**src/rtl/adder64_serial_ctrl_pkg.sv**
```systemverilog
`default_nettype none
// ============================================================================
// Module      : adder64_serial_ctrl_pkg
// Description : Shared state encoding and default widths for the serial adder.
// Revision    : 1.0 - initial release
// ============================================================================
package adder64_serial_ctrl_pkg;

    localparam int DEF_WIDTH = 64;
    localparam int DEF_SLICE = 8;

    typedef enum logic [1:0] {
        ST_IDLE = 2'd0,
        ST_RUN  = 2'd1,
        ST_DONE = 2'd2
    } state_t;

endpackage : adder64_serial_ctrl_pkg
`default_nettype wire

```
**src/rtl/full_adder_8_bit.sv**
```systemverilog
`default_nettype none
// ============================================================================
// Module      : full_adder_8_bit
// Description : Combinational ripple-carry slice adder, SLICE bits wide.
// Revision    : 1.0 - initial release
// ============================================================================
module full_adder_8_bit #(
    parameter int SLICE = 8
) (
    input  logic [SLICE-1:0] i_a,
    input  logic [SLICE-1:0] i_b,
    input  logic             i_carry,
    output logic [SLICE-1:0] o_sum,
    output logic             o_carry
);

    logic w_ripple;

    always_comb begin
        w_ripple = i_carry;
        o_sum    = '0;
        for (int i = 0; i < SLICE; i++) begin
            o_sum[i] = i_a[i] ^ i_b[i] ^ w_ripple;
            w_ripple = (i_a[i] & i_b[i]) | (w_ripple & (i_a[i] ^ i_b[i]));
        end
        o_carry = w_ripple;
    end

endmodule : full_adder_8_bit
`default_nettype wire

```
**src/rtl/adder64_serial_ctrl.sv**
```systemverilog
`default_nettype none
// ============================================================================
// Module      : adder64_serial_ctrl
// Description : WIDTH-bit adder built from one SLICE-bit slice reused NSLICE
//               cycles, with valid/ready handshakes on operands and result.
// Revision    : 1.0 - initial release
// ============================================================================
module adder64_serial_ctrl
    import adder64_serial_ctrl_pkg::*;
#(
    parameter int WIDTH = DEF_WIDTH,
    parameter int SLICE = DEF_SLICE
) (
    input  logic             clk,
    input  logic             reset,
    input  logic             in_valid,
    output logic             in_ready,
    input  logic [WIDTH-1:0] A,
    input  logic [WIDTH-1:0] B,
    input  logic             carry_in,
    output logic             out_valid,
    input  logic             out_ready,
    output logic [WIDTH-1:0] sum,
    output logic             carry_out,
    output logic             busy
);

    localparam int NSLICE = WIDTH / SLICE;
    localparam int CNT_W  = (NSLICE > 1) ? $clog2(NSLICE) : 1;
    localparam logic [CNT_W-1:0] c_last_slice = CNT_W'(NSLICE - 1);

    state_t             r_state;
    state_t             w_state_nxt;
    logic [CNT_W-1:0]   r_cnt;
    logic               r_carry;
    logic [WIDTH-1:0]   r_op_a;
    logic [WIDTH-1:0]   r_op_b;
    logic [WIDTH-1:0]   r_sum;
    logic               r_carry_out;

    logic [SLICE-1:0]   w_slice_a;
    logic [SLICE-1:0]   w_slice_b;
    logic [SLICE-1:0]   w_slice_sum;
    logic               w_slice_carry;
    logic               w_accept;
    logic               w_last;

    assign w_accept  = in_valid && (r_state == ST_IDLE);
    assign w_last    = (r_state == ST_RUN) && (r_cnt == c_last_slice);
    assign w_slice_a = r_op_a[int'(r_cnt)*SLICE +: SLICE];
    assign w_slice_b = r_op_b[int'(r_cnt)*SLICE +: SLICE];

    full_adder_8_bit #(
        .SLICE   (SLICE)
    ) u_slice (
        .i_a     (w_slice_a),
        .i_b     (w_slice_b),
        .i_carry (r_carry),
        .o_sum   (w_slice_sum),
        .o_carry (w_slice_carry)
    );

    always_ff @(posedge clk or posedge reset) begin
        if (reset) begin
            r_state <= ST_IDLE;
        end else begin
            r_state <= w_state_nxt;
        end
    end

    always_comb begin
        w_state_nxt = r_state;
        in_ready    = 1'b0;
        out_valid   = 1'b0;
        busy        = 1'b0;
        case (r_state)
            ST_IDLE: begin
                in_ready = 1'b1;
                if (w_accept) begin
                    w_state_nxt = ST_RUN;
                end
            end
            ST_RUN: begin
                busy = 1'b1;
                if (w_last) begin
                    w_state_nxt = ST_DONE;
                end
            end
            ST_DONE: begin
                busy      = 1'b1;
                out_valid = 1'b1;
                if (out_ready) begin
                    w_state_nxt = ST_IDLE;
                end
            end
            default: begin
                w_state_nxt = ST_IDLE;
            end
        endcase
    end

    // Each RUN cycle retires one slice, low slices first, carry chained through r_carry.
    always_ff @(posedge clk or posedge reset) begin
        if (reset) begin
            r_cnt       <= '0;
            r_carry     <= 1'b0;
            r_op_a      <= '0;
            r_op_b      <= '0;
            r_sum       <= '0;
            r_carry_out <= 1'b0;
        end else if (w_accept) begin
            r_op_a  <= A;
            r_op_b  <= B;
            r_carry <= carry_in;
            r_sum   <= '0;
            r_cnt   <= '0;
        end else if (r_state == ST_RUN) begin
            r_sum[int'(r_cnt)*SLICE +: SLICE] <= w_slice_sum;
            r_carry <= w_slice_carry;
            if (w_last) begin
                r_cnt       <= '0;
                r_carry_out <= w_slice_carry;
            end else begin
                r_cnt <= r_cnt + CNT_W'(1);
            end
        end
    end

    assign sum       = r_sum;
    assign carry_out = r_carry_out;

endmodule : adder64_serial_ctrl
`default_nettype wire

```
**config.mk**
```make
export PLATFORM = asap7
export DESIGN_NAME = adder64_serial_ctrl
export DESIGN_NICKNAME = d
export VERILOG_FILES = /design/src/rtl/adder64_serial_ctrl_pkg.sv /design/src/rtl/full_adder_8_bit.sv /design/src/rtl/adder64_serial_ctrl.sv
export SDC_FILE = /design/constraint.sdc
export NUM_CORES = 1
export LEC_CHECK = 0
export BUFFER_PORTS_ARGS = -buffer_cell BUFx3_ASAP7_75t_R
export CAP_MARGIN = 25
export CELL_PAD_IN_SITES_DETAIL_PLACEMENT = 2
export CELL_PAD_IN_SITES_GLOBAL_PLACEMENT = 2
export CORE_MARGIN = 0.5
export CORE_UTILIZATION = 39
export CORNER = TC
export CTS_CLUSTER_SIZE = 12
export DETAILED_ROUTE_END_ITERATION = 10
export PLACE_DENSITY = 0.79
export SETUP_SLACK_MARGIN = 2.0
export SLEW_MARGIN = 20
export SYNTH_ARGS = -nofsm -noshare
export SYNTH_HDL_FRONTEND = slang
export SYNTH_SLANG_ARGS = --single-unit
```
**constraint.sdc**
```tcl
# times in ps, capacitances in fF
create_clock -name clk -period 750 [get_ports clk]
set_clock_uncertainty 5 [all_clocks]
set_input_delay 150 -clock clk [delete_from_list [all_inputs] [get_ports clk]]
set_output_delay 150 -clock clk [all_outputs]
set_load 3 [all_outputs]
```
==> impl_metrics.csv, run 1 <==
group,metric,value,unit
run_status,status,"completed",
route,wl_per_cell,2.56,µm
logic_synthesis,yosysTopAreaCell,"DFFASRHQNx1",
clock_tree,cts_inserted_buffers,17,
logic_synthesis,synth_simple_gate_area_frac,0.186,
cells_and_area,drive_gt1_frac,0.341,
pwr,ir_worst_vdd,0.00449,V
logic_synthesis,netlist_top_cells_area,"DFFASRHQNx1, OA21x2, NAND2x1",
clock_tree,clk_pin_slew,18,ps
sta,hold_slack,62.8,ps
flow_run,max_cap_viol_count,0,
cells_and_area,finalNonFillerCells,1470,
clock_tree,clock_sinks,199,
route,drt_iter0_drc,302,
clock_tree,cts_resized,0,
worst_setup_path,worstSetupStartpoint,"r_cnt[1]$_DFFE_PP0P_",
logic_synthesis,async_flop_share,1.00,
cells_and_area,num_antenna_cells,0,
logic_synthesis,ys_seq_elements,199,
sta,fin_tns_setup,0,ps
grt,globalRouteOverflowTotal,0,
worst_setup_path,crit_top_cell,"FAx1",
clock_tree,cts_tree,"built",
die,dieHeight,20.3,µm
placement,port_buffers,200,
placement,place_inst,1435,
cells_and_area,area_growth,22.3,%
worst_setup_path,worstPathMaxFanout,27,
placement,dp_hpwl,2780,µm
logic_synthesis,synth_xor_area_frac,0,
route,drt-total-wl,3760,µm
sta,fin_crit,672,ps
cells_and_area,fill_cells,2382,
logic_synthesis,synth_top_area_frac,0.517,
logic_synthesis,netlist_area,146,µm²
logic_synthesis,synth.distinct_cells,34,
route,vias_per_cell,6.97,
logic_synthesis,synth.most_common_cell,"DFFASRHQNx1",
logic_synthesis,syn_inst,950,
cells_and_area,fin_nets,1456,
logic_synthesis,ys_seq_area_frac,0.517,
worst_setup_path,critPathKind,"reg -> reg",
cells_and_area,seq_area,75.4,µm²
die,start_util,0.394,
clock_tree,cts_setup_buffers,0,
sta,rsz0062_at_grt,"no",
logic_synthesis,synth_common_cells,"DFFASRHQNx1, NAND2x1, OA21x2",
sta,slew_headroom,0.171,
pwr,p_per_area,10900,mW/mm²
clock_tree,cts_root_buf,"BUFx4",
clock_tree,htree_num_levels,4,
clock_tree,clock_tree.buffer_depth,2,
sta,worst_pin_slew,265,ps
die,core_area,370,µm²
grt,grt_pass1_vias,9955,
route,dr.pass1.iters,4,
sta,fin_crit_sh,0.896,
route,post-route-drc-count,0,
hold_path,hold_start,"sum[61]$_DFFE_PP0P_",
hold_path,hold_path.class,"reg -> reg",
grt,grt_max_degree,121,
die,die_w,20.3,µm
worst_setup_path,worstPathCellList,"BUFx3, AND3x1, AO22x1, AO221x1, FAx1, FAx1, INVx1, FAx1, INVx1, FAx1, INVx1, FAx1, INVx1, FAx1, INVx1, FAx1, INVx1, FAx1, BUFx3, OAI21x1",
grt,grt_util_all_layers,0.111,
sta,finalHoldViolCount,0,
logic_synthesis,synth-main-ff-cell,"DFFASRHQNx1",
logic_synthesis,yosys_warnings,1,
logic_synthesis,synth_compound_area_frac,0.217,
worst_setup_path,worstReg2RegStart,"r_cnt[1]$_DFFE_PP0P_",
placement,place_congestion,0.562,
worst_setup_path,crit_required,810,ps
die,rows,71,
sta,finalMaxSlewViolations,0,
worst_setup_path,end_kind,"flop",
worst_setup_path,critPathArrivalTime,733,ps
sta,setup_violations,0,
worst_setup_path,crit_path_start_kind,"flop",
sta,fmax,1490,MHz
clock_tree,postCtsHoldBufs,0,
die,dieArea,413,µm²
grt,grt_pass1_wl,5650,µm
worst_setup_path,max_stage_delay,74,ps
cells_and_area,multiInputGateArea,60.4,µm²
logic_synthesis,synthAdderAreaFrac,0.0112,
clock_tree,worst_skew_pair.late_latency,97,ps
pwr,p_leak,124,nW
route,antenna_left,0,
logic_synthesis,syn_avg_cell_area,0.153,µm²
route,vias,10249,
logic_synthesis,synth_comb_area_leader,"compound AO/OA/AOI/OAI gates",
worst_setup_path,slowest_stage,"DFFASRHQNx1",
die,io_pins,201,
==> cell usage in the layout, fill, tap and decap left out, drive strengths merged, types with 9 or more instances in the layout <==
| master | Yosys | layout |
|---|---|---|
| TIEHI | 1 | 199 |
| AOI21 | 10 | 10 |
| AND2 | 38 | 38 |
| BUF | 76 | 244 |
| AO22 | 9 | 9 |
| AOI221 | 9 | 9 |
| AND3 | 36 | 36 |
| OA21 | 129 | 129 |
| NAND2 | 134 | 134 |
| OR3 | 59 | 59 |
| DFFASRHQN | 199 | 199 |
| INV | 86 | 96 |
| AO21 | 54 | 54 |
| OAI21 | 56 | 56 |
==> report_power, final <==
group	leakage [nW]	internal (mW)	switching, mW
combinational	81.9	0.466	0.613
clock	6.98	0.113	0.122
sequential	35.6	0.508	0.117
total	124	1.09	0.853
==> through the flow <==
step           setup slack (ps)   util  area, µm²  power, mW
5_1_grt                    44.9  0.483        178       2.01
2_1_floorplan              49.7      -        154       1.48
4_1_cts                    81.0  0.481        178       1.95
3_5_place_dp               83.7  0.466        172       1.71
6_report                   77.7  0.483        178       1.94
3_3_place_gp               89.4  0.466        172       1.70
==> kinds of logic after synthesis <==
kind of cell | Yosys count
AO/OA/AOI/OAI | 289
flip-flops | 199
buffers and inverters | 162
AND/OR/NAND/NOR | 291
other | 1
adder cells (fa/ha/maj) | 8
==> final cells by class <==
class                           instances  area share
Sequential cell                       199       0.423
Multi-Input combinational cell        588       0.339
Timing Repair Buffer                  224       0.114
Tie cell                              199      0.0488
Tap cell                              142      0.0232
Inverter                               86      0.0217
Clock buffer                           20      0.0214
Clock inverter                         12     0.00858
==> registers in the layout, summed over array words and instances, names as in the netlist <==
signal and count:
r_op_a 64, r_op_b 64, sum 64, r_cnt 3, r_state 2, carry_out 1, r_carry 1
==> routing by layer <==
layer | GRT usage | routed length (µm) | part of all wire
M4 | 0.0268 | 245 | 0.065
M5 | 0.0246 | 95 | 0.025
M6 | 0 | 0 | 0
M2 | 0.254 | 1470 | 0.39
M7 | 0 | 0 | 0
M3 | 0.235 | 1950 | 0.52
==> critical path: cells and delay by family, from the launching register on <==
| family | cells | cell delay (ps) |
|---|---|---|
| and+or+nand+nor | 1 | 50 |
| buffers and inverters | 8 | 200 |
| adders and majority gates | 8 | 230 |
| AOI/OAI and AO/OA | 3 | 79 |
| DFF | 1 | 74 |
==> final timing paths <==
kind	endpoint	slack, ps	cells after the start
setup / recovery	sum[23]$_DFFE_PP0P_	78	20
hold / removal	sum[61]$_DFFE_PP0P_	63	2
setup reg to reg	sum[23]$_DFFE_PP0P_	78	20
hold reg to reg	sum[61]$_DFFE_PP0P_	63	2
max in group asynchronous	r_op_b[8]$_DFFE_PP0P_	465	4
min in group asynchronous	sum[9]$_DFFE_PP0P_	71	2
Power figures use the tool's default switching activity.
==> run 2: changes to the inputs <==
--- a/config.mk
+++ b/config.mk
@@ -5,18 +5,18 @@
 export SDC_FILE = /design/constraint.sdc
 export NUM_CORES = 1
 export LEC_CHECK = 0
+export ABC_AREA = 1
 export BUFFER_PORTS_ARGS = -buffer_cell BUFx3_ASAP7_75t_R
 export CAP_MARGIN = 25
-export CELL_PAD_IN_SITES_DETAIL_PLACEMENT = 2
-export CELL_PAD_IN_SITES_GLOBAL_PLACEMENT = 2
 export CORE_MARGIN = 0.5
-export CORE_UTILIZATION = 39
+export CORE_UTILIZATION = 51
 export CORNER = TC
 export CTS_CLUSTER_SIZE = 12
 export DETAILED_ROUTE_END_ITERATION = 10
-export PLACE_DENSITY = 0.79
+export PLACE_DENSITY = 0.7
 export SETUP_SLACK_MARGIN = 2.0
 export SLEW_MARGIN = 20
 export SYNTH_ARGS = -nofsm -noshare
 export SYNTH_HDL_FRONTEND = slang
 export SYNTH_SLANG_ARGS = --single-unit
+export TNS_END_PERCENT = 5
==> impl_metrics.csv, run 2 <==
group,metric,value,unit
clock_tree,postCtsHoldBufs,0,
clock_tree,htree_num_levels,4,
die,rows,65,
worst_setup_path,crit_top_cell,"FAx1",
logic_synthesis,synth_top_area_frac,0.471,
worst_setup_path,max_stage_delay,68,ps
route,drt_iter0_drc,277,
worst_setup_path,cp_num_buf_inv,8,
hold_path,hold_path.class,"reg -> reg",
cells_and_area,drive_gt1_frac,0.205,
cells_and_area,final_common_cell,"BUFx3",
worst_setup_path,critPathKind,"reg -> reg",
sta,slew_headroom,-0.0209,
die,core_area,310,µm²
grt,grt_use_m2,0.287,
placement,place_congestion,0.554,
logic_synthesis,synth_common_cells,"DFFASRHQNx1, INVx1, NOR2x1",
route,vias,10467,
route,wl_m3,1560,µm
cells_and_area,seq_area,75.4,µm²
sta,finalHoldViolCount,0,
die,dieHeight,18.7,µm
route,post-route-drc-count,0,
clock_tree,clock_sinks,199,
logic_synthesis,yosys_warnings,1,
die,start_util,0.517,
logic_synthesis,syn_inst,1100,
logic_synthesis,yosysTopAreaCell,"DFFASRHQNx1",
route,drt-total-wl,3160,µm
worst_setup_path,worstPathCellList,"BUFx10, NOR2x1, OAI21x1, AOI21x1, NOR2x1, FAx1, FAx1, INVx1, FAx1, INVx1, FAx1, INVx1, FAx1, INVx1, FAx1, INVx1, FAx1, INVx1, FAx1, INVx1, NAND3x1, OAI21x1",
die,io_pins,201,
route,antenna_left,0,
worst_setup_path,path_delay_family,"buffers and inverters",
logic_synthesis,ys_seq_elements,199,
run_status,violations,"max-slew violations",
cells_and_area,area_growth,18.8,%
clock_tree,cts_resized,0,
clock_tree,cts_setup_buffers,0,
clock_tree,cts_tree,"built",
pwr,p_leak,127,nW
die,die_w,18.7,µm
clock_tree,cts_root_buf,"BUFx4",
cells_and_area,fill_cells,1723,
sta,hold_slack,51.1,ps
grt,grt_pass1_wl,4950,µm
grt,globalRouteOverflowTotal,0,
logic_synthesis,netlist_area,160,µm²
route,m4WireLength,292,µm
sta,worst_pin_slew,327,ps
placement,port_buffers,200,
sta,fin_tns_setup,0,ps
die,dieArea,351,µm²
worst_setup_path,crit_required,809,ps
grt,busiest_layer,"M2",
sta,finalMaxSlewViolations,20,
clock_tree,worst_skew_pair.late_latency,89,ps
sta,setup_violations,0,
worst_setup_path,end_kind,"flop",
sta,fin_crit,694,ps
logic_synthesis,synth.most_common_cell,"DFFASRHQNx1",
run_status,status,"finished with violations",
pwr,ir_worst_vdd,0.00632,V
logic_synthesis,async_flop_share,1.00,
sta,fin_crit_sh,0.926,
logic_synthesis,ys_seq_area_frac,0.471,
cells_and_area,final_cell_mix,"BUFx3, DFFASRHQNx1, TIEHIx1",
clock_tree,clock_tree.buffer_depth,2,
grt,grt_use_m4,0.0240,
placement,dp_hpwl,2270,µm
grt,use_m3,0.224,
flow_run,max_cap_viol_count,0,
cells_and_area,fin_nets,1604,
logic_synthesis,synth-main-ff-cell,"DFFASRHQNx1",
sta,fmax,1440,MHz
worst_setup_path,critPathArrivalTime,754,ps
worst_setup_path,worstPathMaxFanout,109,
clock_tree,cts_inserted_buffers,17,
grt,grt_util_all_layers,0.113,
logic_synthesis,netlist_top_cells_area,"DFFASRHQNx1, NOR2x1, OAI21x1",
worst_setup_path,slowest_stage,"DFFASRHQNx1",
sta,rsz0062_at_grt,"no",
grt,grt_max_degree,135,
cells_and_area,multiInputGateArea,69.4,µm²
cells_and_area,num_antenna_cells,0,
clock_tree,clk_pin_slew,20,ps
route,wl_per_cell,1.97,µm
route,wl_m2,1230,µm
route,vias_per_cell,6.52,
logic_synthesis,syn_avg_cell_area,0.146,µm²
logic_synthesis,synth.distinct_cells,26,
grt,grt_pass1_vias,9556,
pwr,p_per_area,10300,mW/mm²
route,dr.pass1.iters,4,
worst_setup_path,crit_path_start_kind,"flop",
-- run 2: area by class of cell --
cell class | instances | share of cell area
clock buffer | 21 | 0.0198
sequential | 199 | 0.396
timing repair buffer | 214 | 0.107
tap | 130 | 0.0199
inverter | 158 | 0.0371
tie | 199 | 0.0457
multi-input combinational | 674 | 0.365
clock inverter | 11 | 0.00911
-- run 2: final timing paths --
| kind | depth (start not counted) | startpoint | to | slack [ps] |
|---|---|---|---|---|
| worst min register to register | 1 | sum[34]$_DFFE_PP0P_ | sum[34]$_DFFE_PP0P_ | 51 |
| worst max-delay path | 22 | r_cnt[0]$_DFFE_PP0P_ | sum[15]$_DFFE_PP0P_ | 56 |
| min in group asynchronous | 2 | reset | r_op_a[41]$_DFFE_PP0P_ | 62 |
| max in group asynchronous | 5 | reset | r_op_a[46]$_DFFE_PP0P_ | 476 |
| worst max register to register | 22 | r_cnt[0]$_DFFE_PP0P_ | sum[15]$_DFFE_PP0P_ | 56 |
| worst min-delay path | 1 | sum[34]$_DFFE_PP0P_ | sum[34]$_DFFE_PP0P_ | 51 |
-- run 2: metal layers --
layer,vias to the layer above,part of all wire
M1,3958,-
M2,5776,0.39
M3,615,0.49
M4,118,0.092
M5,0,0.023
M6,0,0
M7,-,0
-- run 2: cells by family (layout without fill, tap and decap cells) --
logic type,after synthesis,in the layout,share of synthesized area
other,1,199,0.000273
and+or+nand+nor,362,362,0.226
adders and majority gates,8,8,0.0102
buffers and inverters,226,404,0.0953
AOI/OAI and AO/OA,304,304,0.198
DFF,199,199,0.471
-- run 2: stage by stage --
| stage | power (mW) | util | setup WS [ps] | area [µm²] | instances |
|---|---|---|---|---|---|
| after CTS | 1.97 | 0.609 | 73.1 | 189 | 1602 |
| after detailed placement | 1.74 | 0.591 | 73.6 | 183 | 1570 |
| after global placement | 1.73 | 0.591 | 81.8 | 183 | 1570 |
| after global routing | 2.04 | 0.614 | 29.3 | 190 | 1606 |
| after floorplan | 1.58 | - | 49.7 | 169 | 1298 |
| final | 1.97 | 0.614 | 55.6 | 190 | 1606 |
-- run 2: report_power, final --
part | internal (mW) | leakage [nW] | total [mW] | switching [mW]
sequential | 0.489 | 32.8 | 0.601 | 0.113
clock | 0.110 | 6.83 | 0.233 | 0.123
combinational | 0.388 | 87.8 | 1.14 | 0.747
total | 0.987 | 127 | 1.97 | 0.982
==> run 3: changes to the inputs <==
--- a/config.mk
+++ b/config.mk
@@ -5,15 +5,17 @@
 export SDC_FILE = /design/constraint.sdc
 export NUM_CORES = 1
 export LEC_CHECK = 0
-export ABC_AREA = 1
+export ABC_AREA = 0
 export BUFFER_PORTS_ARGS = -buffer_cell BUFx3_ASAP7_75t_R
 export CAP_MARGIN = 25
+export CELL_PAD_IN_SITES_DETAIL_PLACEMENT = 0
+export CELL_PAD_IN_SITES_GLOBAL_PLACEMENT = 1
 export CORE_MARGIN = 0.5
-export CORE_UTILIZATION = 51
+export CORE_UTILIZATION = 46
 export CORNER = TC
 export CTS_CLUSTER_SIZE = 12
 export DETAILED_ROUTE_END_ITERATION = 10
-export PLACE_DENSITY = 0.7
+export PLACE_DENSITY = 0.78
 export SETUP_SLACK_MARGIN = 2.0
 export SLEW_MARGIN = 20
 export SYNTH_ARGS = -nofsm -noshare
==> impl_metrics.csv, run 3 (synthesized netlist as in run 1, its figures left out) <==
group,metric,value,unit
worst_setup_path,critPathKind,"reg -> reg",
sta,setup_violations,0,
sta,fin_crit_sh,0.887,
worst_setup_path,worstPathCellList,"BUFx6f, BUFx6f, AND2x2, AO21x1, AO21x1, AOI221x1, FAx1, INVx1, FAx1, INVx1, FAx1, INVx1, FAx1, INVx1, FAx1, INVx1, FAx1, INVx1, FAx1, BUFx3, BUFx3, OAI21x1",
placement,placed_area,174,µm²
grt,grt_use_m2,0.284,
clock_tree,cts_resized,0,
die,start_util,0.469,
cells_and_area,area_growth,24.6,%
sta,finalMaxSlewViolations,0,
worst_setup_path,max_stage_delay,71,ps
cells_and_area,drive_gt1_frac,0.351,
worst_setup_path,end_kind,"flop",
cells_and_area,final_cell_mix,"BUFx3, DFFASRHQNx1, TIEHIx1",
sta,fmax,1500,MHz
route,post-route-drc-count,0,
sta,hold_slack,62.6,ps
clock_tree,postCtsHoldBufs,0,
hold_path,hold_path.class,"reg -> reg",
worst_setup_path,worstPathMaxFanout,21,
placement,place_congestion,0.556,
route,drt-total-wl,3360,µm
cells_and_area,num_antenna_cells,0,
die,rows,65,
die,core_area,311,µm²
worst_setup_path,crit_top_cell,"FAx1",
route,vias_per_cell,6.99,
worst_setup_path,crit_path_start_kind,"flop",
clock_tree,cts_setup_buffers,0,
worst_setup_path,crit_required,810,ps
clock_tree,cts_inserted_buffers,17,
grt,busiest_layer,"M2",
route,dr.pass1.iters,4,
cells_and_area,finalNonFillerCells,1479,
route,drt_iter0_drc,373,
placement,place_inst,1440,
clock_tree,clk_pin_slew,23,ps
run_status,status,"completed",
worst_setup_path,slowest_stage,"DFFASRHQNx1",
pwr,p_per_area,10900,mW/mm²
route,wl_per_cell,2.27,µm
sta,finalHoldViolCount,0,
clock_tree,worst_skew_pair.late_latency,89,ps
clock_tree,clock_tree.buffer_depth,2,
pwr,fin_total_pwr,1.98,mW
sta,fin_crit,665,ps
sta,rsz0062_at_grt,"no",
die,dieHeight,18.8,µm
clock_tree,cts_tree,"built",
clock_tree,cts_root_buf,"BUFx4",
die,dieArea,354,µm²
pwr,p_leak,130,nW
pwr,ir_worst_vdd,0.00501,V
grt,grt_max_degree,133,
clock_tree,clock_sinks,199,
worst_setup_path,critPathArrivalTime,725,ps
placement,port_buffers,200,
grt,grt_util_all_layers,0.116,
route,antenna_left,0,
cells_and_area,final_common_cell,"BUFx3",
route,vias,10336,
cells_and_area,finalInstanceArea,182,µm²
grt,globalRouteOverflowTotal,0,
cells_and_area,fin_nets,1477,
placement,dp_hpwl,2470,µm
sta,worst_pin_slew,256,ps
sta,slew_headroom,0.200,
die,io_pins,201,
grt,grt_pass1_wl,5030,µm
grt,grt_use_m4,0.0238,
grt,use_m3,0.241,
flow_run,max_cap_viol_count,0,
worst_setup_path,reg2reg_slack,85,ps
clock_tree,htree_num_levels,4,
die,die_w,18.8,µm
grt,grt_pass1_vias,9284,
## run 3: changes by cell type in the layout (fill, tap and decap cells not counted), sizes merged, moves of 53 or more
cell / delta
NAND3: -56
INV: -73
OR3: +59
OA21: +129
OAI21: -53
NOR2: -152
AO21: -78
## run 3: final cells by class
| type | instances | area [µm²] |
|---|---|---|
| clock buffer | 21 | 4.10 |
| sequential | 199 | 75.4 |
| inverter | 86 | 3.86 |
| tap | 130 | 3.79 |
| timing repair buffer | 245 | 23.3 |
| clock inverter | 11 | 2.11 |
| multi-input combinational | 588 | 60.4 |
| fill | 1710 | 129 |
| tie | 199 | 8.70 |
## run 3: power breakdown
group	switching, mW	total, mW	internal (mW)	leakage, nW
logic	0.610	1.11	0.501	86.9
clock network	0.127	0.249	0.123	7.67
registers	0.114	0.623	0.508	35.6
## run 3: worst max-delay path, delay by kind of cell, from the launching register on
family                   cells  cell delay, ps
AND/OR/NAND/NOR              1              24
AO/OA/AOI/OAI                4              72
adder cells (fa/ha/maj)      7             221
flip-flops                   1              71
buffers and inverters       10             241
## run 3: layer usage
layer  vias up  wire length [µm]
M4         114               293
M1        3742                 -
M2        5807              1280
M7           -                 0
M5           0                76
M3         673              1710
M6           0                 0
## run 3: through the flow
| step | setup slack, ps | util | setup TNS (ps) |
|---|---|---|---|
| after floorplan | 49.7 | - | 0 |
| after detailed placement | 89.9 | 0.559 | 0 |
| after global placement | -16.5 | 0.558 | -128 |
| final | 84.9 | 0.585 | 0 |
| after global routing | 55.6 | 0.585 | 0 |
| after CTS | 88.9 | 0.579 | 0 |
## run 3: final timing paths
kind	from	to	cells after the start
max	r_cnt[1]$_DFFE_PP0P_	sum[31]$_DFFE_PP0P_	22
min	sum[49]$_DFFE_PP0P_	sum[49]$_DFFE_PP0P_	2
max reg2reg	r_cnt[1]$_DFFE_PP0P_	sum[31]$_DFFE_PP0P_	22
min reg2reg	sum[49]$_DFFE_PP0P_	sum[49]$_DFFE_PP0P_	2
max in group asynchronous	reset	r_op_a[10]$_DFFE_PP0P_	3
min in group asynchronous	reset	sum[9]$_DFFE_PP0P_	2
